The PDK used here is IHP SG13G2 with a modified .lib file: the timing, capacitance and power values were changed, while the .lef, .gds and wire RC files are unchanged. All results below are for the modified .lib, and differ from what the original PDK gives.

<file path="config.mk">
export PLATFORM = ihp-sg13g2
export DESIGN_NAME = uart_tx
export DESIGN_NICKNAME = d
export VERILOG_FILES = /design/src/rtl/uart_tx.sv
export SDC_FILE = /design/constraint.sdc
export NUM_CORES = 1
export LEC_CHECK = 0
export BUFFER_PORTS_ARGS = -buffer_cell sg13g2_buf_2
export CORE_MARGIN = 22
export CORE_UTILIZATION = 52
export CTS_CLUSTER_DIAMETER = 120
export CTS_CLUSTER_SIZE = 7
export DETAILED_ROUTE_END_ITERATION = 8
export LIB_FILES = /design/modified/sg13g2_stdcell_typ_1p20V_25C.lib
export PLACE_DENSITY = 0.73
export RECOVER_POWER = 25
export SLEW_MARGIN = 20
export SYNTH_ARGS = -nofsm -noshare
export SYNTH_HDL_FRONTEND = slang
export SYNTH_SLANG_ARGS = --single-unit
</file>
<file path="constraint.sdc">
create_clock -name clk -period 1.1 [get_ports clk]
set_clock_uncertainty 0.05 [all_clocks]
set_input_delay 0.055 -clock clk [delete_from_list [all_inputs] [get_ports clk]]
set_output_delay 0.055 -clock clk [all_outputs]
set_load 0.02 [all_outputs]
</file>
<file path="src/rtl/uart_tx.sv">
// UART transmitter: parallel byte in through a start/busy handshake, serial frame out
// (start bit, LSB-first data, optional parity, one or two stop bits) on a registered line.
module uart_tx #(
    parameter int CLKS_PER_BIT = 16,
    parameter int DATA_BITS    = 8,
    parameter int PARITY_EN    = 0,
    parameter int PARITY_ODD   = 0,
    parameter int STOP_BITS    = 1
) (
    input  logic                 clk,
    input  logic                 reset,
    input  logic                 tx_start,
    input  logic [DATA_BITS-1:0] tx_data,
    output logic                 tx_out,
    output logic                 tx_busy,
    output logic                 tx_done
);
    localparam int              CW        = $clog2(CLKS_PER_BIT);
    localparam logic [CW-1:0]   CNT_LAST  = CW'(CLKS_PER_BIT - 1);
    localparam logic [2:0]      DATA_LAST = 3'(DATA_BITS - 1);
    localparam logic [2:0]      STOP_LAST = 3'(STOP_BITS - 1);
    localparam logic            PAR_ODD   = 1'(PARITY_ODD);

    typedef enum logic [2:0] {
        IDLE   = 3'd0,
        START  = 3'd1,
        DATA   = 3'd2,
        PARITY = 3'd3,
        STOP   = 3'd4
    } state_t;

    state_t                 state, state_nxt;
    logic [CW-1:0]          cnt, cnt_nxt;
    logic [2:0]             idx, idx_nxt;
    logic [DATA_BITS-1:0]   shreg, shreg_nxt;
    logic                   par, par_nxt;
    logic                   out_nxt, busy_nxt, done_nxt;
    logic                   bit_end;

    assign bit_end = (cnt == CNT_LAST);

    always_ff @(posedge clk) begin
        if (reset) begin
            state   <= IDLE;
            cnt     <= '0;
            idx     <= '0;
            shreg   <= '0;
            par     <= 1'b0;
            tx_out  <= 1'b1;
            tx_busy <= 1'b0;
            tx_done <= 1'b0;
        end else begin
            state   <= state_nxt;
            cnt     <= cnt_nxt;
            idx     <= idx_nxt;
            shreg   <= shreg_nxt;
            par     <= par_nxt;
            tx_out  <= out_nxt;
            tx_busy <= busy_nxt;
            tx_done <= done_nxt;
        end
    end

    // Every output is computed one cycle ahead so the line comes straight off a flop.
    always_comb begin
        state_nxt = state;
        cnt_nxt   = cnt;
        idx_nxt   = idx;
        shreg_nxt = shreg;
        par_nxt   = par;
        out_nxt   = tx_out;
        busy_nxt  = tx_busy;
        done_nxt  = 1'b0;

        if (state != IDLE)
            cnt_nxt = bit_end ? '0 : cnt + 1'b1;

        case (state)
            IDLE: begin
                out_nxt  = 1'b1;
                busy_nxt = 1'b0;
                if (tx_start) begin
                    shreg_nxt = tx_data;
                    par_nxt   = (^tx_data) ^ PAR_ODD;
                    out_nxt   = 1'b0;
                    busy_nxt  = 1'b1;
                    cnt_nxt   = '0;
                    state_nxt = START;
                end
            end
            START: begin
                if (bit_end) begin
                    out_nxt   = shreg[0];
                    shreg_nxt = shreg >> 1;
                    idx_nxt   = '0;
                    state_nxt = DATA;
                end
            end
            DATA: begin
                if (bit_end) begin
                    if (idx == DATA_LAST) begin
                        idx_nxt = '0;
                        if (PARITY_EN != 0) begin
                            out_nxt   = par;
                            state_nxt = PARITY;
                        end else begin
                            out_nxt   = 1'b1;
                            state_nxt = STOP;
                        end
                    end else begin
                        out_nxt   = shreg[0];
                        shreg_nxt = shreg >> 1;
                        idx_nxt   = idx + 3'd1;
                    end
                end
            end
            PARITY: begin
                if (bit_end) begin
                    out_nxt   = 1'b1;
                    idx_nxt   = '0;
                    state_nxt = STOP;
                end
            end
            STOP: begin
                out_nxt = 1'b1;
                if (bit_end) begin
                    if (idx == STOP_LAST) begin
                        idx_nxt   = '0;
                        busy_nxt  = 1'b0;
                        done_nxt  = 1'b1;
                        state_nxt = IDLE;
                    end else begin
                        idx_nxt = idx + 3'd1;
                    end
                end
            end
            default: begin
                out_nxt   = 1'b1;
                busy_nxt  = 1'b0;
                state_nxt = IDLE;
            end
        endcase
    end

endmodule

</file>
<file path="ihp-sg13g2_excerpts/config.mk">
# From ihp-sg13g2/config.mk (excerpt)
# The design's config.mk overrides what is set with ?=.
export DONT_USE_CELLS += \
sg13g2_lgcp_1 \
sg13g2_sighold \
sg13g2_slgcp_1 \
sg13g2_dfrbp_2
export IO_PLACER_V ?= Metal2
export IO_PLACER_H ?= Metal3
export CORE_MARGIN ?= 17.5
export PLACE_DENSITY ?= 0.65
export MIN_ROUTING_LAYER    ?= Metal2
export MAX_ROUTING_LAYER    ?= Metal5
</file>
<file path="ihp-sg13g2_excerpts/tech.lef">
# From ihp-sg13g2/lef/sg13g2_tech.lef (excerpt)
LAYER Metal1
  TYPE ROUTING ;
  DIRECTION HORIZONTAL ;
  PITCH 0.42 ;
  WIDTH 0.16 ;
END Metal1
LAYER Metal2
  TYPE ROUTING ;
  DIRECTION VERTICAL ;
  PITCH 0.48 ;
  WIDTH 0.20 ;
END Metal2
LAYER Metal3
  TYPE ROUTING ;
  DIRECTION HORIZONTAL ;
  PITCH 0.42 ;
  WIDTH 0.20 ;
END Metal3
LAYER Metal4
  TYPE ROUTING ;
  DIRECTION VERTICAL ;
  PITCH 0.48 ;
  WIDTH 0.20 ;
END Metal4
LAYER Metal5
  TYPE ROUTING ;
  DIRECTION HORIZONTAL ;
  PITCH 0.42 ;
  WIDTH 0.20 ;
END Metal5
# From ihp-sg13g2/lef/sg13g2_stdcell.lef (excerpt)
SITE CoreSite
  CLASS CORE ;
  SIZE 0.48 BY 3.78 ;
END CoreSite
</file>
<file path="ihp-sg13g2_excerpts/setRC.tcl">
# From ihp-sg13g2/setRC.tcl (excerpt)
# Resistance in kohm and capacitance in pF, per um of wire. Final timing uses extracted values instead.
set_layer_rc -layer Metal2 -resistance 2.53519E-03 -capacitance 1.69121E-04
set_layer_rc -layer Metal3 -resistance 1.54329E-03 -capacitance 1.82832E-04
set_layer_rc -layer Metal4 -resistance 6.31424E-04 -capacitance 1.66454E-04
set_layer_rc -layer Metal5 -resistance 6.84051E-04 -capacitance 8.57431E-05
set_wire_rc -signal -resistance 2.07259E-03 -capacitance 1.73072E-04
set_wire_rc -clock -resistance 2.48603E-03 -capacitance 1.44812E-04
</file>
<file path="ihp-sg13g2_excerpts/modified/cells.lib">
/* Modified .lib (not the original IHP SG13G2 values) */
/* Excerpt of the modified library that the flow read. Cells: for some kinds of gate, the type with
   the most total area after synthesis (run 1). It also covers part of the worst setup path after
   layout (run 1). Delay tables are given for some arcs of that path, cut to the rows and columns
   near its slews and loads. Further tables are examples, with their first few index points only.
   Everything else is left out. */
/* /design/modified/sg13g2_stdcell_typ_1p20V_25C.lib (modified) */
library (sg13g2_stdcell_typ_1p20V_25C) {
  delay_model : table_lookup;
  capacitive_load_unit (1,pf);
  leakage_power_unit : "1pW";
  time_unit : "1ns";
  voltage_unit : "1V";
  nom_voltage : 1.2;
  power_lut_template (POWER_7x7ds1) {
    variable_1 : input_transition_time;
    variable_2 : total_output_net_capacitance;
  }
  lu_table_template (TIMING_DELAY_7x7ds1) {
    variable_1 : input_net_transition;
    variable_2 : total_output_net_capacitance;
  }
  power_lut_template (passive_POWER_7x1ds1) {
    variable_1 : input_transition_time;
  }
  cell (sg13g2_a21oi_2) {
    area : 14.5152;
    cell_leakage_power : 212.92;
    pin (Y) {
      direction : "output";
      function : "!((A1*A2)+B1)";
      max_capacitance : 0.6;
      timing () {
        related_pin : "A2";
        timing_sense : negative_unate;
        timing_type : combinational;
        cell_rise (TIMING_DELAY_7x7ds1) {
          index_1 ("0.0186, 0.0966");
          index_2 ("0.001, 0.0468");
          values ( \
            "0.0453859, 0.165293", \
            "0.0699083, 0.194782" \
          );
        }
      }
    }
    pin (A1) {
      direction : "input";
      capacitance : 0.00435978;
    }
    pin (A2) {
      direction : "input";
      capacitance : 0.00456021;
    }
    pin (B1) {
      direction : "input";
      capacitance : 0.00423008;
    }
  }
  cell (sg13g2_and2_1) {
    area : 9.072;
    cell_leakage_power : 134.858;
    pin (X) {
      direction : "output";
      function : "(A*B)";
      max_capacitance : 0.3;
      timing () {
        related_pin : "A";
        timing_sense : positive_unate;
        timing_type : combinational;
        cell_rise (TIMING_DELAY_7x7ds1) {
          index_1 ("0.0186, 0.0966");
          index_2 ("0.001, 0.0234");
          values ( \
            "0.0616567, 0.125626", \
            "0.0915931, 0.156468" \
          );
        }
      }
    }
    pin (A) {
      direction : "input";
      capacitance : 0.00292394;
    }
    pin (B) {
      direction : "input";
      capacitance : 0.00291654;
    }
  }
  cell (sg13g2_buf_2) {
    area : 9.072;
    pin (X) {
      direction : "output";
      function : "A";
      max_capacitance : 0.6;
      timing () {
        related_pin : "A";
        timing_sense : positive_unate;
        timing_type : combinational;
        cell_rise (TIMING_DELAY_7x7ds1) {
          index_1 ("0.0186, 0.0966");
          index_2 ("0.001, 0.0468");
          values ( \
            "0.0521435, 0.117368", \
            "0.0869628, 0.153192" \
          );
        }
      }
    }
    pin (A) {
      direction : "input";
      capacitance : 0.00290738;
    }
  }
  cell (sg13g2_buf_4) {
    area : 14.5152;
    cell_leakage_power : 371.089;
    pin (X) {
      direction : "output";
      function : "A";
      max_capacitance : 1.2;
    }
    pin (A) {
      direction : "input";
      capacitance : 0.00410939;
    }
  }
  cell (sg13g2_dfrbpq_1) {
    area : 48.9888;
    cell_leakage_power : 581.988;
    pin (Q) {
      direction : "output";
      function : "IQ";
      max_capacitance : 0.3;
      timing () {
        related_pin : "CLK";
        timing_sense : non_unate;
        timing_type : rising_edge;
        cell_rise (TIMING_DELAY_7x7ds1) {
          index_1 ("0.0186, 0.0966");
          index_2 ("0.0234, 0.039");
          values ( \
            "0.172814, 0.2066", \
            "0.202568, 0.236445" \
          );
        }
      }
    }
    pin (CLK) {
      direction : "input";
      capacitance : 0.00232653;
      internal_power () {
        rise_power (passive_POWER_7x1ds1) {
          index_1 ("0.0186, 0.0966");
          values ( \
            "0.0125934, 0.012153" \
          );
        }
      }
    }
    pin (D) {
      direction : "input";
      capacitance : 0.00119248;
    }
    pin (RESET_B) {
      direction : "input";
      capacitance : 0.00427279;
    }
    ff (IQ,IQN) {
      clear : "RESET_B'";
      clocked_on : "CLK";
      next_state : "D";
    }
  }
  cell (sg13g2_inv_1) {
    area : 5.4432;
    cell_leakage_power : 60.4831;
    pin (Y) {
      direction : "output";
      function : "!(A)";
      max_capacitance : 0.3;
      timing () {
        related_pin : "A";
        timing_sense : negative_unate;
        timing_type : combinational;
        cell_rise (TIMING_DELAY_7x7ds1) {
          index_1 ("0.0186, 0.0966");
          index_2 ("0.001, 0.0234");
          values ( \
            "0.013984, 0.0577299", \
            "0.0270867, 0.0866177" \
          );
        }
      }
    }
    pin (A) {
      direction : "input";
      capacitance : 0.00283878;
    }
  }
  cell (sg13g2_mux2_2) {
    area : 19.9584;
    cell_leakage_power : 287.642;
    pin (X) {
      direction : "output";
      function : "(!S*A0)+(S*A1)";
      max_capacitance : 0.6;
      timing () {
        related_pin : "A0";
        timing_sense : positive_unate;
        timing_type : combinational;
        cell_rise (TIMING_DELAY_7x7ds1) {
          index_1 ("0.0186, 0.0966, 0.174");
          index_2 ("0.001, 0.0468");
          values ( \
            "0.0666084, 0.124144", \
            "0.0944899, 0.152356", \
            "0.114745, 0.173827" \
          );
        }
      }
      internal_power () {
        related_pin : "S";
        rise_power (POWER_7x7ds1) {
          index_1 ("0.0186, 0.0966");
          index_2 ("0.001, 0.0468, 0.078");
          values ( \
            "0.0132174, 0.0140114, 0.0140997", \
            "0.0131838, 0.0139217, 0.0139906" \
          );
        }
      }
    }
    pin (A0) {
      direction : "input";
      capacitance : 0.00218994;
    }
    pin (A1) {
      direction : "input";
      capacitance : 0.00227146;
    }
    pin (S) {
      direction : "input";
      capacitance : 0.00398332;
    }
  }
  cell (sg13g2_nand2_1) {
    area : 7.2576;
    pin (Y) {
      direction : "output";
      function : "!(A*B)";
      max_capacitance : 0.3;
      timing () {
        related_pin : "A";
        timing_sense : negative_unate;
        timing_type : combinational;
        cell_fall (TIMING_DELAY_7x7ds1) {
          index_1 ("0.0186, 0.0966, 0.174");
          index_2 ("0.001, 0.0234");
          values ( \
            "0.0223105, 0.0918651", \
            "0.0391691, 0.122543", \
            "0.0486718, 0.148887" \
          );
        }
      }
    }
    pin (A) {
      direction : "input";
      capacitance : 0.00253962;
    }
    pin (B) {
      direction : "input";
      capacitance : 0.00262075;
    }
  }
  cell (sg13g2_nand2b_1) {
    area : 9.072;
    cell_leakage_power : 131.19;
    pin (Y) {
      direction : "output";
      function : "!(!A_N*B)";
      max_capacitance : 0.3;
    }
    pin (A_N) {
      direction : "input";
      capacitance : 0.00197312;
    }
    pin (B) {
      direction : "input";
      capacitance : 0.00266233;
    }
  }
  cell (sg13g2_nand4_1) {
    area : 10.8864;
    pin (Y) {
      direction : "output";
      function : "!(A*B*C*D)";
      max_capacitance : 0.3;
      timing () {
        related_pin : "C";
        timing_sense : negative_unate;
        timing_type : combinational;
        cell_fall (TIMING_DELAY_7x7ds1) {
          index_1 ("0.0186, 0.0966, 0.174");
          index_2 ("0.001, 0.0234");
          values ( \
            "0.0586004, 0.190264", \
            "0.0775816, 0.212455", \
            "0.0908446, 0.231746" \
          );
        }
      }
    }
    pin (A) {
      direction : "input";
      capacitance : 0.00252651;
    }
    pin (B) {
      direction : "input";
      capacitance : 0.0026491;
    }
    pin (C) {
      direction : "input";
      capacitance : 0.00266558;
    }
    pin (D) {
      direction : "input";
      capacitance : 0.00263942;
    }
  }
  cell (sg13g2_nor2_1) {
    area : 7.2576;
    cell_leakage_power : 108.63;
    pin (Y) {
      direction : "output";
      function : "!(A+B)";
      max_capacitance : 0.3;
      timing () {
        related_pin : "A";
        timing_sense : negative_unate;
        timing_type : combinational;
        cell_rise (TIMING_DELAY_7x7ds1) {
          index_1 ("0.0186, 0.0966, 0.174");
          index_2 ("0.001, 0.0234");
          values ( \
            "0.029783, 0.122771", \
            "0.0465835, 0.144868", \
            "0.0557123, 0.164149" \
          );
        }
      }
    }
    pin (A) {
      direction : "input";
      capacitance : 0.00273661;
    }
    pin (B) {
      direction : "input";
      capacitance : 0.00262715;
    }
  }
  cell (sg13g2_o21ai_1) {
    area : 9.072;
    cell_leakage_power : 98.7792;
    pin (Y) {
      direction : "output";
      function : "!((A1+A2)*B1)";
      max_capacitance : 0.3;
      timing () {
        related_pin : "A1";
        timing_sense : negative_unate;
        timing_type : combinational;
        cell_rise (TIMING_DELAY_7x7ds1) {
          index_1 ("0.0186, 0.0966");
          index_2 ("0.001, 0.0234");
          values ( \
            "0.0521364, 0.174429", \
            "0.0743717, 0.199705" \
          );
        }
      }
      internal_power () {
        related_pin : "B1";
        rise_power (POWER_7x7ds1) {
          index_1 ("0.0186, 0.0966");
          index_2 ("0.001, 0.0234");
          values ( \
            "0.00201958, 0.00263202", \
            "0.00183669, 0.00235055" \
          );
        }
      }
    }
    pin (A1) {
      direction : "input";
      capacitance : 0.00330412;
    }
    pin (A2) {
      direction : "input";
      capacitance : 0.00327379;
    }
    pin (B1) {
      direction : "input";
      capacitance : 0.00314544;
    }
  }
  cell (sg13g2_or4_1) {
    area : 14.5152;
    cell_leakage_power : 130.314;
    pin (X) {
      direction : "output";
      function : "(A+B+C+D)";
      max_capacitance : 0.3;
      timing () {
        related_pin : "C";
        timing_sense : positive_unate;
        timing_type : combinational;
        cell_fall (TIMING_DELAY_7x7ds1) {
          index_1 ("0.0186, 0.0966");
          index_2 ("0.001, 0.0234");
          values ( \
            "0.166238, 0.252877", \
            "0.191865, 0.279143" \
          );
        }
      }
    }
    pin (A) {
      direction : "input";
      capacitance : 0.00225143;
    }
    pin (B) {
      direction : "input";
      capacitance : 0.00217252;
    }
    pin (C) {
      direction : "input";
      capacitance : 0.00214402;
    }
    pin (D) {
      direction : "input";
      capacitance : 0.00207259;
    }
  }
  cell (sg13g2_tiehi) {
    area : 7.2576;
    cell_leakage_power : 42.3883;
    pin (L_HI) {
      direction : "output";
      function : "1";
    }
  }
  cell (sg13g2_xnor2_1) {
    area : 14.5152;
    cell_leakage_power : 122.703;
    pin (Y) {
      direction : "output";
      function : "!(A^B)";
      max_capacitance : 0.3;
      timing () {
        related_pin : "A";
        timing_sense : non_unate;
        timing_type : combinational;
        cell_rise (TIMING_DELAY_7x7ds1) {
          index_1 ("0.0186, 0.0966");
          index_2 ("0.001, 0.0234, 0.039");
          values ( \
            "0.0386212, 0.132355, 0.196206", \
            "0.0581758, 0.155194, 0.219304" \
          );
        }
      }
    }
    pin (A) {
      direction : "input";
      capacitance : 0.0053407;
    }
    pin (B) {
      direction : "input";
      capacitance : 0.00483389;
    }
  }
}
</file>
# results with the modified .lib
== Yosys cells after proc, flatten, opt, wreduce, memory -nomap -nowiden ==
Cells that the tools add are included.
Cells by class
  equal/unequal tests: 15
  reductions and logical operators: 13
  add/subtract/negate cells: 2
  multiplexer cells: 34
  bitwise logic cells: 3
Operator list (count)
  2-to-1 mux 3 bit: 12
  2-to-1 mux 8 bit: 4
  one-hot mux 8 bit (3 select lines): 1
  2-to-1 mux 4 bit: 4
  != test 2 bit, second input constant: 8
  one-hot mux 3 bit (5 select lines): 1
  2-to-1 mux 1 bit: 9
  one-hot mux 3 bit (3 select lines): 1
  nonzero test 3 bit: 3
  AND reduction 7 bit: 1
  equality test 3 x 2 -> 1 bit, second input constant: 2
  equality test 3 bit, second input constant: 2
  logical NOT 3 bit: 2
  AND reduction 3 bit: 2
  OR reduction 3 bit: 2
  AND reduction 5 bit: 1
  adder 4 x 1 -> 4 bit, second input constant: 1
  equality test 4 bit, second input constant: 1
  one-hot mux 1 bit (4 select lines): 1
  AND reduction 4 bit: 1
  adder 3 x 1 -> 3 bit, second input constant: 1
  equality test 3 x 1 -> 1 bit, second input constant: 1
  NOT 1 bit: 3
  one-hot mux 1 bit (3 select lines): 1
  other kinds (2): 2
Word-level totals
  output and inout bits: 3
  register bits: 21
  input bits: 11
  word-level logic and storage cells: 74

== Depth between registers and ports, before layout ==
Gate-level depths: netlist (run 1).
  depth in word-level cells: 5
  depth in mapped cells: 7
  mapped depth without buffers: 5

== Least setup slack after synthesis (run 1) ==
No wires, ideal clock.
  path type: reg2reg
  start point: register cnt[2]
  end point: register shreg[0]
  path buffers: 2
  slack: 163 ps
  cell stages (with the launch flop): 8
  required time: 956 ps
  period minus slack after synthesis: 937 ps
  data arrival time: 794 ps
  setup time: 94 ps
  cell sequence: dfrbpq_1 nand4_1 buf_4 or4_1 a21oi_2 buf_8 nand2_1 a21oi_2
On the way
  longest elaborated chain between the ends: 3
  elaborated cells between the ends (all ways): 4
  classes of those cells: eq/ne (3); reduce/logical (1)
Ends and longest elaborated chain
  start: declaration: line 33  | logic [CW-1:0] cnt, cnt_nxt;
  start signal: assignment: line 54  | cnt <= cnt_nxt;
  equality test 4 bit (*): line 40  | assign bit_end = (cnt == CNT_LAST);
  != test 2 bit (no line)
  AND reduction 5 bit (no line) (*)
  end signal: assignment: line 56  | shreg <= shreg_nxt;
  end: declaration: line 35  | logic [DATA_BITS-1:0] shreg, shreg_nxt;
Mark *: on every way between the ends. The rest lies on a longest branch, timed or not.
A chain may end at the register's enable or synchronous reset.

== Final worst setup path (run 1) ==
  start point: register cnt[2]
  end point: register shreg[3]
The elaborated chain is that of the path after synthesis.

== Cells and area after synthesis (run 1), for the excerpt's cell types ==
Instances and area
  dfrbpq_1: count 21, area 1028.8 sq um
  o21ai_1: count 14, area 127.0 sq um
  mux2_2: count 6, area 119.8 sq um
  a21oi_2: count 8, area 116.1 sq um
  nand2b_1: count 11, area 99.8 sq um
  nand2_1: count 12, area 87.1 sq um
  nor2_1: count 11, area 79.8 sq um
  xnor2_1: count 3, area 43.5 sq um
  and2_1: count 4, area 36.3 sq um
  buf_4: count 2, area 29.0 sq um
  inv_1: count 5, area 27.2 sq um
  nand4_1: count 2, area 21.8 sq um
  or4_1: count 1, area 14.5 sq um
  buf_2: count 1, area 9.1 sq um
  tiehi: count 1, area 7.3 sq um
  types not in the excerpt (17): count 44, area 475.3 sq um
  all cells: count 146, area 2322.4 sq um

== Slew, load and delay along the final worst setup path (run 1) ==
Extracted parasitics: loads include the wires, and delays are computed at the effective capacitance, not at the whole load.
Launch
  path type: reg2reg
  launch clock arrival: 0.1843 ns
Arcs
  dfrbpq_1: pins CLK->Q, edges rise->rise, wire delay to the input 0.0000 ns, slew at the input 0.0554 ns, fanout 6, output load 0.0275 pF, cell delay 0.1956 ns
  nand4_1: pins C->Y, edges rise->fall, wire delay to the input 0.0002 ns, slew at the input 0.0916 ns, fanout 2, output load 0.0066 pF, cell delay 0.1097 ns
  or4_1: pins C->X, edges fall->fall, wire delay to the input 0.0000 ns, slew at the input 0.0822 ns, fanout 1, output load 0.0058 pF, cell delay 0.2058 ns
  a21oi_2: pins A2->Y, edges fall->rise, wire delay to the input 0.0001 ns, slew at the input 0.0495 ns, fanout 3, output load 0.0113 pF, cell delay 0.0825 ns
  buf_2: pins A->X, edges rise->rise, wire delay to the input 0.0001 ns, slew at the input 0.0706 ns, fanout 8, output load 0.0262 pF, cell delay 0.1114 ns
  nand2_1: pins A->Y, edges rise->fall, wire delay to the input 0.0001 ns, slew at the input 0.0593 ns, fanout 1, output load 0.0079 pF, cell delay 0.0548 ns
  a21oi_2: pins A2->Y, edges fall->rise, wire delay to the input 0.0001 ns, slew at the input 0.0453 ns, fanout 1, output load 0.0038 pF, cell delay 0.0611 ns
At the end point
  data arrival time: 1.0060 ns
  required time: 1.1444 ns
  slack: 0.1384 ns

# results with the modified .lib
==> qor.tcl, run 1 <==
set qor(run_status) {finished, final reports clean}
set qor(timing.setup.tns_ps) 0
set qor(max-vdd-ir-drop_mv) 4.86
set qor(timing.slew.headroom_pct) 93.9
set qor(synth_sequential_area_ratio_pct) 44.3
set qor(final_period_minus_worst_setup_slack_ps) 962
set qor(criticalPathCategory) {flip-flop to flip-flop}
set qor(post_drt_wl_per_cell_um) 20.2
set qor(hold_slack_ps) 44.7
set qor(final_hold_vio_count) 0
set qor(cts.root.buffer_cell) {sg13g2_buf_2}
set qor(floorplan.die.height_um) 111
set qor(pin_count_of_the_biggest_net_entering_global_routing) 9
set qor(synth_top_cell_by_area) {sg13g2_dfrbpq_1}
set qor(numClockSinks) 21
set qor(timing.final.ws_setup_ps) 138
set qor(first_pass_grt_wire_length_um) 6570
set qor(swShare_pct) 15.8
set qor(power_density_nw_per_um2) 722
set qor(power.share.combinational_pct) 15.3
set qor(p_leak_nw) 90.9
set qor(design.die.area_um2) 12300
set qor(timing_worst_slew_pin_value_ps) 152
set qor(netSwitchingPower_uw) 307
set qor(route.vias.total) 1127
set qor(max_fanout_violation_count) 0
set qor(dominant_register_cell_in_the_synthesized_netlist) {sg13g2_dfrbpq_1}
set qor(syn_to_final_growth_pct) 15.6
set qor(cts_buffers) 5
set qor(cells_after_synth) 146
set qor(grt_antenna_before_repair) 0
set qor(detail_route.wirelength_um) 3910
set qor(yosys_warnings) 1
set qor(postSynthRegisterBits) 21
set qor(postCtsResizedCells) 0
set qor(clk_pin_slew_worst_paths_ps) 60
set qor(die_w_um) 111
set qor(antenna_cells) 0
set qor(drv_slew) 0
set qor(post-route-drc-count) 0
set qor(synth.top_cell.area_share_pct) 44.3
set qor(gp_congestion) 0.491
set qor(place_worst_setup_slack_ps) 116
set qor(row_count) 17
set qor(drt_iter0_markers) 69
set qor(postRouteAntennaNets) 0
set qor(cts_tree) {built}
set qor(taps) 0
set qor(setup-violations-final) 0
set qor(final.period_utilization_pct) 87.4
set qor(tritonroute_pass_1_iters) 4
set qor(yosys-top-cells-area) {sg13g2_dfrbpq_1 (44%), sg13g2_o21ai_1 (5.5%), sg13g2_mux2_2 (5.2%), sg13g2_a21oi_2 (5.0%), sg13g2_nand2b_1 (4.3%)}
set qor(max-clock-path-buffers) 2
set qor(post_synth.cell_area_avg_um2) 15.9
set qor(internal_power_mw) 1.63
set qor(globalRouteOverflowTotal) 0
set qor(crit_arrival_ps) 1010
set qor(synth.lib_cells_used.distinct) 32
set qor(maxCapViolCount) 0
set qor(hold_path.class) {input pin to flip-flop}
set qor(yosysMostFrequentCell) {sg13g2_dfrbpq_1}
set qor(rsz0062_at_grt) {no}
set qor(startpoint_type) {flip-flop}
set qor(required_ps) 1140
set qor(crit_path_end_kind) {flip-flop}
set qor(p_total_mw) 1.94
set qor(clock_insertion_delay_at_the_later_pin_of_the_skew_report_ps) 190
set qor(start_util_pct) 54.2
set qor(routed_via_density) 5.81
set qor(dp_hpwl_um) 3070
set qor(power_frac_clock_pct) 18.7
set qor(layout.filler_cells) 237
set qor(final_stage_net_count) 204
set qor(fp.coreArea_um2) 4290
set qor(synth.cells.most_frequent) {sg13g2_dfrbpq_1 (21), sg13g2_o21ai_1 (14), sg13g2_nand2_1 (12)}
set qor(track_usage_pct) 4.82
set qor(synth_cell_area_um2) 2320
set qor(io_pins) 14
set qor(port_buffers) 13
set qor(achievable-frequency_ghz) 1.04
set qor(layout-drive-gt1-share_pct) 17.0
set qor(power.sequential.fraction_pct) 66.0
set qor(vias_in_the_first_global_route) 1103
set qor(ctsHtreeMaxLevel) 2
set qor(path_max_fanout) 8
## routing by layer
layer | global-route usage (%) | share of wire [%] | wire length, um | up-vias
Metal1 | - | - | - | 593
Metal2 | 13.1 | 56 | 2200 | 505
Metal3 | 6.96 | 41 | 1610 | 29
Metal4 | 0 | 2.6 | 102 | 0
Metal5 | 0 | 0 | 0 | -
## final timing paths
| path | endpoint | start | slack (ps) | cells after the start |
|---|---|---|---|---|
| worst max register to register | shreg[3] | cnt[2] | 140 | 6 |
| worst min-delay path | shreg[6] | tx_data[6] | 40 | 4 |
| worst max-delay path | shreg[3] | cnt[2] | 140 | 6 |
| worst min register to register | shreg[6] | shreg[6] | 190 | 2 |
## cells by family (layout without fill, tap and decap cells)
kind of cell,after synthesis,after routing,share of synthesized area (%)
other,1,21,0.313
AOI/OAI and AO/OA,35,35,15.9
xor gates and xnor gates,3,3,1.88
buffers and inverters,12,40,4.77
muxes,8,8,6.72
and+or+nand+nor,66,66,26.1
DFF,21,21,44.3
## flip-flops by register name, summed over array words and instances (netlist names)
name	cells
tx_done	1
shreg	8
state	3
cnt	4
idx	3
tx_busy	1
tx_out	1
## timing repair
| action | CTS | global route |
|---|---|---|
| setup buffers | 0 | 2 |
| endpoints found under the setup margin | 0 | 1 |
| hold endpoints to repair | 5 | 0 |
| hold buffers | 2 | 0 |
## power groups by stage
stage	Combinational, mW	Clock (mW)	Sequential (mW)
final	0.296	0.363	1.28
after global placement	0.275	0	1.29
after floorplan	0.235	0	1.29
after global routing	0.325	0.408	1.28
after CTS	0.292	0.376	1.28
after detailed placement	0.284	0	1.30
## stage by stage
| step | utilization [%] | area (um2) | cells |
|---|---|---|---|
| CTS | 62.4 | 2680 | 192 |
| floorplan | - | 2470 | 166 |
| global placement | 60.1 | 2580 | 182 |
| global route | 62.6 | 2690 | 194 |
| finish | 62.6 | 2690 | 194 |
| detailed placement | 60.1 | 2580 | 182 |
## layout make-up
class                      instances  area [um2]  share of cell area [%]
multi-input combinational        112        1180                    43.8
sequential                        21        1030                    38.3
timing repair buffer              27         234                    8.72
tie                               21         152                    5.68
clock buffer                       8        67.1                    2.50
inverter                           5        27.2                    1.01
## cells in the final DEF, fill, tap and decap left out
| cell type | instances |
|---|---|
| sg13g2_dfrbpq_1 | 21 |
| sg13g2_tiehi | 21 |
| sg13g2_buf_1 | 17 |
| sg13g2_buf_2 | 16 |
| sg13g2_o21ai_1 | 14 |
| sg13g2_nand2_1 | 12 |
| sg13g2_nor2_1 | 11 |
| sg13g2_nand2b_1 | 11 |
| sg13g2_a21oi_1 | 10 |
| sg13g2_a21oi_2 | 8 |
| sg13g2_nor2b_1 | 7 |
| sg13g2_mux2_2 | 6 |
| sg13g2_inv_1 | 5 |
| sg13g2_and2_1 | 4 |
| sg13g2_xnor2_1 | 3 |
| sg13g2_nand3b_1 | 3 |
| sg13g2_nor4_1 | 3 |
| sg13g2_nand3_1 | 3 |
| sg13g2_nand4_1 | 2 |
| sg13g2_nor2_2 | 2 |
| sg13g2_mux2_1 | 2 |
| sg13g2_a22oi_1 | 2 |
| sg13g2_nor3_1 | 2 |
| sg13g2_dlygate4sd3_1 | 2 |
| sg13g2_and3_1 | 1 |
| sg13g2_nor3_2 | 1 |
| sg13g2_or3_1 | 1 |
| sg13g2_or4_1 | 1 |
| sg13g2_and4_1 | 1 |
| sg13g2_a221oi_1 | 1 |
| sg13g2_or2_1 | 1 |
## worst max-delay path, cell delays in order, from the launching register on
cell,delay (ps)
sg13g2_dfrbpq_1,200
sg13g2_nand4_1,110
sg13g2_or4_1,210
sg13g2_a21oi_2,80
sg13g2_buf_2,110
sg13g2_nand2_1,50
sg13g2_a21oi_2,60
(Power assumes the default switching activity.)
==> inputs of run 2 (changes only) <==
--- a/config.mk
+++ b/config.mk
@@ -12,7 +12,7 @@
 export CTS_CLUSTER_SIZE = 7
 export DETAILED_ROUTE_END_ITERATION = 8
 export LIB_FILES = /design/modified/sg13g2_stdcell_typ_1p20V_25C.lib
-export PLACE_DENSITY = 0.73
+export PLACE_DENSITY = 0.85
 export RECOVER_POWER = 25
 export SLEW_MARGIN = 20
 export SYNTH_ARGS = -nofsm -noshare
# results with the modified .lib
==> run 2 against run 1 <==
Net effect: routed wire length grew 0.56%; non-clock buffer count grew 1; sequential share of layout area shrank 0.18 points; clock-buffer cell count is the same; maximum frequency shrank 2.2%; first-iteration DRC count shrank 10%; register-to-register slack lost 20 ps; global-route usage grew 0.10 points; critical endpoint is now shreg[5]; highest routed layer unchanged.
==> qor.tcl, run 2 (same netlist as run 1, synthesis figures left out) <==
set qor(run_status) {finished, final reports clean}
set qor(required_ps) 1130
set qor(final_stage_net_count) 205
set qor(first_pass_grt_wire_length_um) 6710
set qor(floorplan.die.height_um) 111
set qor(port_buffers) 13
set qor(p_total_mw) 1.94
set qor(r2r.worst_path.cells) 6
set qor(metal3_routed_wl_um) 1670
set qor(start_util_pct) 54.2
set qor(ctsHtreeMaxLevel) 2
set qor(largest_register_by_flop_count) {shreg}
set qor(area_taken_by_flip_flops_and_latches_um2) 1030
set qor(criticalPathCategory) {flip-flop to flip-flop}
set qor(clock_insertion_delay_at_the_later_pin_of_the_skew_report_ps) 180
set qor(hold_path.class) {input pin to flip-flop}
set qor(gp_congestion) 0.493
set qor(postRouteAntennaNets) 0
set qor(most-common-layout-cells) {sg13g2_dfrbpq_1 (21), sg13g2_tiehi (21), sg13g2_buf_1 (18)}
set qor(layout.filler_cells) 234
set qor(critical_path.reg2reg.endpoint) {shreg[5]}
set qor(dp_hpwl_um) 3100
set qor(detail_route.wirelength_um) 3930
set qor(grt_antenna_before_repair) 0
set qor(cts.root.buffer_cell) {sg13g2_buf_2}
set qor(pin_count_of_the_biggest_net_entering_global_routing) 9
set qor(layout-drive-gt1-share_pct) 16.9
set qor(startpoint_type) {flip-flop}
set qor(io_pins) 14
set qor(timing.setup.tns_ps) 0
set qor(post_drt_wl_per_cell_um) 20.2
set qor(p_leak_nw) 90.3
set qor(max-clock-path-buffers) 2
set qor(hp-start) {tx_start}
set qor(drv_slew) 0
set qor(design.die.area_um2) 12300
set qor(achievable-frequency_ghz) 1.02
set qor(syn_to_final_growth_pct) 16.2
set qor(detailroute.wirelength.metal4_um) 101
set qor(drt_iter0_markers) 62
set qor(crit_path_end_kind) {flip-flop}
set qor(row_count) 17
set qor(wl_metal2_um) 2160
set qor(path_max_fanout) 8
set qor(die_w_um) 111
set qor(track_usage_pct) 4.92
set qor(tritonroute_pass_1_iters) 4
set qor(cts_tree) {built}
set qor(reg2reg_slack_ps) 120
set qor(post-route-drc-count) 0
set qor(maxCapViolCount) 0
set qor(globalRouteOverflowTotal) 0
set qor(final_period_minus_worst_setup_slack_ps) 983
set qor(final_hold_vio_count) 0
set qor(crit_arrival_ps) 1020
set qor(timing.hold.worst_endpoint) {cnt[0]}
set qor(cts_buffers) 5
set qor(max_fanout_violation_count) 0
set qor(power_density_nw_per_um2) 717
set qor(vias_in_the_first_global_route) 1135
set qor(timing.rr.start) {cnt[2]}
set qor(taps) 0
set qor(numClockSinks) 21
set qor(largest_register_ffs) 8
set qor(antenna_cells) 0
set qor(timing_worst_slew_pin_value_ps) 150
set qor(hold_depth) 4
set qor(fp.coreArea_um2) 4290
set qor(final.period_utilization_pct) 89.3
set qor(rsz0062_at_grt) {no}
set qor(timing.slew.headroom_pct) 94.0
set qor(max-vdd-ir-drop_mv) 8.25
set qor(clk_pin_slew_worst_paths_ps) 50
set qor(multiInputGateArea_um2) 1180
set qor(route.vias.total) 1107
set qor(setup-violations-final) 0
set qor(routed_via_density) 5.68
set qor(reg_top3) {shreg x8, cnt x4}
## run 2: changes by cell type in the layout (fill, tap and decap cells not counted)
cell	delta
sg13g2_buf_2	-1
sg13g2_buf_1	+1
sg13g2_buf_4	+1
## run 2: worst max-delay path by stage
stage	start	end	slack [ps]	depth (start not counted)
after global placement	cnt[2]	shreg[5]	160	6
after CTS	cnt[2]	shreg[5]	90	6
after detailed placement	cnt[2]	shreg[5]	110	6
after global routing	cnt[0]	shreg[5]	20	6
final	cnt[2]	shreg[5]	120	6
after floorplan	cnt[2]	shreg[0]	160	7
## run 2: area by class of cell
type	instances	area share [%]
Inverter	5	1.01
Sequential cell	21	38.1
Tie cell	21	5.65
Clock buffer	8	2.49
Multi-Input combinational cell	112	43.6
Timing Repair Buffer	28	9.15
## run 2: per-layer routing
| metal | vias up | part of all wire (%) | global-route usage [%] |
|---|---|---|---|
| Metal1 | 597 | - | - |
| Metal2 | 487 | 55 | 13.0 |
| Metal3 | 23 | 42 | 7.40 |
| Metal4 | 0 | 2.6 | 0 |
| Metal5 | - | 0 | 0 |
## run 2: timing repair
| action | CTS | global route |
|---|---|---|
| hold endpoints to repair | 4 | 0 |
| setup buffers | 0 | 2 |
| resized for setup | 0 | 1 |
| endpoints found under the setup margin | 0 | 4 |
| hold buffers | 2 | 0 |
## run 2: per-stage QoR
step	util, %	instances	area [um2]	worst slack [ps]	hold WS, ps
2_1_floorplan	-	166	2470	163	93.5
3_3_place_gp	60.3	183	2580	163	146
3_5_place_dp	60.3	183	2580	106	150
4_1_cts	62.6	193	2680	90.2	38.1
5_1_grt	62.9	195	2700	19.1	30.8
6_report	62.9	195	2700	117	55.0
## run 2: power by group
group | switching [mW] | internal [mW] | total [mW]
Sequential | 0.0330 | 1.25 | 1.28
Clock | 0.147 | 0.208 | 0.355
Combinational | 0.120 | 0.181 | 0.301
## run 2: critical path, stage by stage (launching register included)
cell             delay [ps]
sg13g2_dfrbpq_1         190
sg13g2_nand4_1          110
sg13g2_or4_1            200
sg13g2_a21oi_2          100
sg13g2_buf_4            130
sg13g2_nand2_1           50
sg13g2_a21oi_2           60
==> inputs of run 3 (changes only) <==
--- a/config.mk
+++ b/config.mk
@@ -14,6 +14,7 @@
 export LIB_FILES = /design/modified/sg13g2_stdcell_typ_1p20V_25C.lib
 export PLACE_DENSITY = 0.85
 export RECOVER_POWER = 25
+export SKIP_LAST_GASP = 1
 export SLEW_MARGIN = 20
 export SYNTH_ARGS = -nofsm -noshare
 export SYNTH_HDL_FRONTEND = slang
==> constraint.sdc (replaced) <==
create_clock -name clk -period 1 [get_ports clk]
set_clock_uncertainty 0.05 [all_clocks]
set_input_delay 0.05 -clock clk [delete_from_list [all_inputs] [get_ports clk]]
set_output_delay 0.05 -clock clk [all_outputs]
set_load 0.02 [all_outputs]
# results with the modified .lib
==> run 3 against run 2 <==
Net effect: sequential cell count did not move; worst setup slack got worse by 46 ps; critical path depth did not move; hold slack got worse by 5.5 ps; critical endpoint is now shreg[6]; clock power rose by 12%; critical path type unchanged.
==> qor.tcl, run 3 (same netlist as run 1, synthesis figures left out) <==
set qor(syn_to_final_growth_pct) 16.6
set qor(grt_antenna_before_repair) 0
set qor(layout.filler_cells) 232
set qor(crit_arrival_ps) 970
set qor(final_period_minus_worst_setup_slack_ps) 929
set qor(timing.rr.start) {cnt[3]}
set qor(layout.cells.most_common) {sg13g2_tiehi}
set qor(startpoint_type) {flip-flop}
set qor(critical-path-slowest-cell) {sg13g2_or4_1}
set qor(vias_in_the_first_global_route) 1113
set qor(die_w_um) 111
set qor(final_hold_vio_count) 0
set qor(required_ps) 1040
set qor(worstSetupStartpoint) {cnt[3]}
set qor(cts.root.buffer_cell) {sg13g2_buf_2}
set qor(timing.slew.headroom_pct) 93.5
set qor(cts_tree) {built}
set qor(start_util_pct) 54.2
set qor(final_stage_net_count) 205
set qor(postRouteAntennaNets) 0
set qor(achievable-frequency_ghz) 1.08
set qor(post-route-drc-count) 0
set qor(maxCapViolCount) 0
set qor(max-clock-path-buffers) 2
set qor(critical_path.max_stage_delay_ps) 210
set qor(power_density_nw_per_um2) 795
set qor(taps) 0
set qor(design.die.area_um2) 12300
set qor(first_pass_grt_wire_length_um) 6880
set qor(setup-violations-final) 0
set qor(detail_route.wirelength_um) 4120
set qor(hold_slack_ps) 49.5
set qor(rsz0062_at_grt) {no}
set qor(tritonroute_pass_1_iters) 4
set qor(numClockSinks) 21
set qor(route.vias.total) 1122
set qor(timing.setup.tns_ps) 0
set qor(largest_register_by_flop_count) {shreg}
set qor(clk_pin_slew_worst_paths_ps) 60
set qor(track_usage_pct) 5.07
set qor(wl_metal2_um) 2240
set qor(metal3_routed_wl_um) 1650
set qor(floorplan.die.height_um) 111
set qor(globalRouteOverflowTotal) 0
set qor(criticalPathCategory) {flip-flop to flip-flop}
set qor(final.period_utilization_pct) 92.9
set qor(routed_via_density) 5.75
set qor(r2r.worst_path.cells) 6
set qor(path_max_fanout) 8
set qor(crit_path_end_kind) {flip-flop}
set qor(critical_path.reg2reg.endpoint) {shreg[6]}
set qor(gp_congestion) 0.493
set qor(largest_register_ffs) 8
set qor(ctsHtreeMaxLevel) 2
set qor(antenna_cells) 0
set qor(max-vdd-ir-drop_mv) 4.71
set qor(clock_insertion_delay_at_the_later_pin_of_the_skew_report_ps) 190
set qor(io_pins) 14
set qor(crit_path_cell_trace) {nand4_1 > or4_1 > a21oi_2 > buf_4 > nand2_1 > a21oi_2}
set qor(timing_worst_slew_pin_value_ps) 162
set qor(reg2reg_slack_ps) 70
set qor(crit_path_frequent_cell) {sg13g2_a21oi_2}
set qor(dp_hpwl_um) 3340
set qor(row_count) 17
set qor(p_leak_nw) 90.2
set qor(worstSetupEndpoint) {shreg[6]}
set qor(detailroute.wirelength.metal4_um) 231
set qor(max_fanout_violation_count) 0
set qor(cts_buffers) 5
set qor(pin_count_of_the_biggest_net_entering_global_routing) 9
set qor(most-common-layout-cells) {sg13g2_tiehi (21), sg13g2_dfrbpq_1 (18), sg13g2_buf_2 (17)}
set qor(drt_iter0_markers) 58
set qor(hold_path.class) {input pin to flip-flop}
set qor(drv_slew) 0
set qor(post_drt_wl_per_cell_um) 21.1
set qor(fp.coreArea_um2) 4290
set qor(layout-drive-gt1-share_pct) 19.5
set qor(run_status) {finished, final reports clean}
set qor(reg_top3) {shreg x8, cnt x4}
set qor(port_buffers) 13
==> run 3: cell count changes in the layout (fill, tap and decap cells not counted) <==
cell             delta
sg13g2_buf_1        -2
sg13g2_dfrbpq_1     -3
sg13g2_buf_2        +2
sg13g2_dfrbpq_2     +3
==> run 3: layout make-up <==
cell class              instances  area [um2]  area share (%)
inverters                       5        27.2            1.01
tie cells                      21         152            5.63
repair buffers                 28         250            9.25
flip-flops and latches         21        1030            38.2
multi-input cells             112        1180            43.4
clock buffers                   8        67.1            2.48
==> run 3: stage by stage <==
stage                     power [mW]  area (um2)  util, %  setup slack [ps]  std cells
after floorplan                 1.67        2470        -              62.8        166
after global placement          1.73        2600     60.6              91.2        185
after detailed placement        1.76        2600     60.6              41.7        185
after CTS                       2.16        2700     62.9              22.7        195
after global routing            2.22        2710     63.1              5.80        195
final                           2.15        2710     63.1              71.4        195
==> run 3: repair_timing <==
action / 4_1_cts / 5_1_grt
endpoints found under the setup margin: 0 / 8
setup buffers: 0 / 0
gates resized for setup: 0 / 6
hold endpoints to repair: 5 / 0
hold buffers: 2 / 0
==> run 3: worst min-delay path by stage <==
stage	start	endpoint	slack, ps	depth (start not counted)
floorplan	tx_data[7]	shreg[7]	90	2
global placement	reset	shreg[6]	150	2
detailed placement	reset	shreg[5]	160	2
CTS	tx_start	cnt[2]	40	4
global route	tx_data[5]	shreg[5]	40	4
finish	tx_start	cnt[2]	50	4
==> run 3: power breakdown <==
group | switching, mW | internal (mW)
combinational | 0.145 | 0.208
clock | 0.170 | 0.229
sequential | 0.0286 | 1.37
==> run 3: per-layer routing <==
layer | vias to the layer above | share of wire (%) | GRT usage [%]
Metal1 | 595 | - | -
Metal2 | 485 | 54 | 14.1
Metal3 | 42 | 40 | 6.99
Metal4 | 0 | 5.6 | 0.119
Metal5 | - | 0 | 0
==> run 3: worst max-delay path, delay by kind of cell (launching register included) <==
| family | cells | cell delay, ps |
|---|---|---|
| compound gates | 2 | 140 |
| buf+inv | 1 | 120 |
| flops | 1 | 170 |
| simple gates | 3 | 360 |
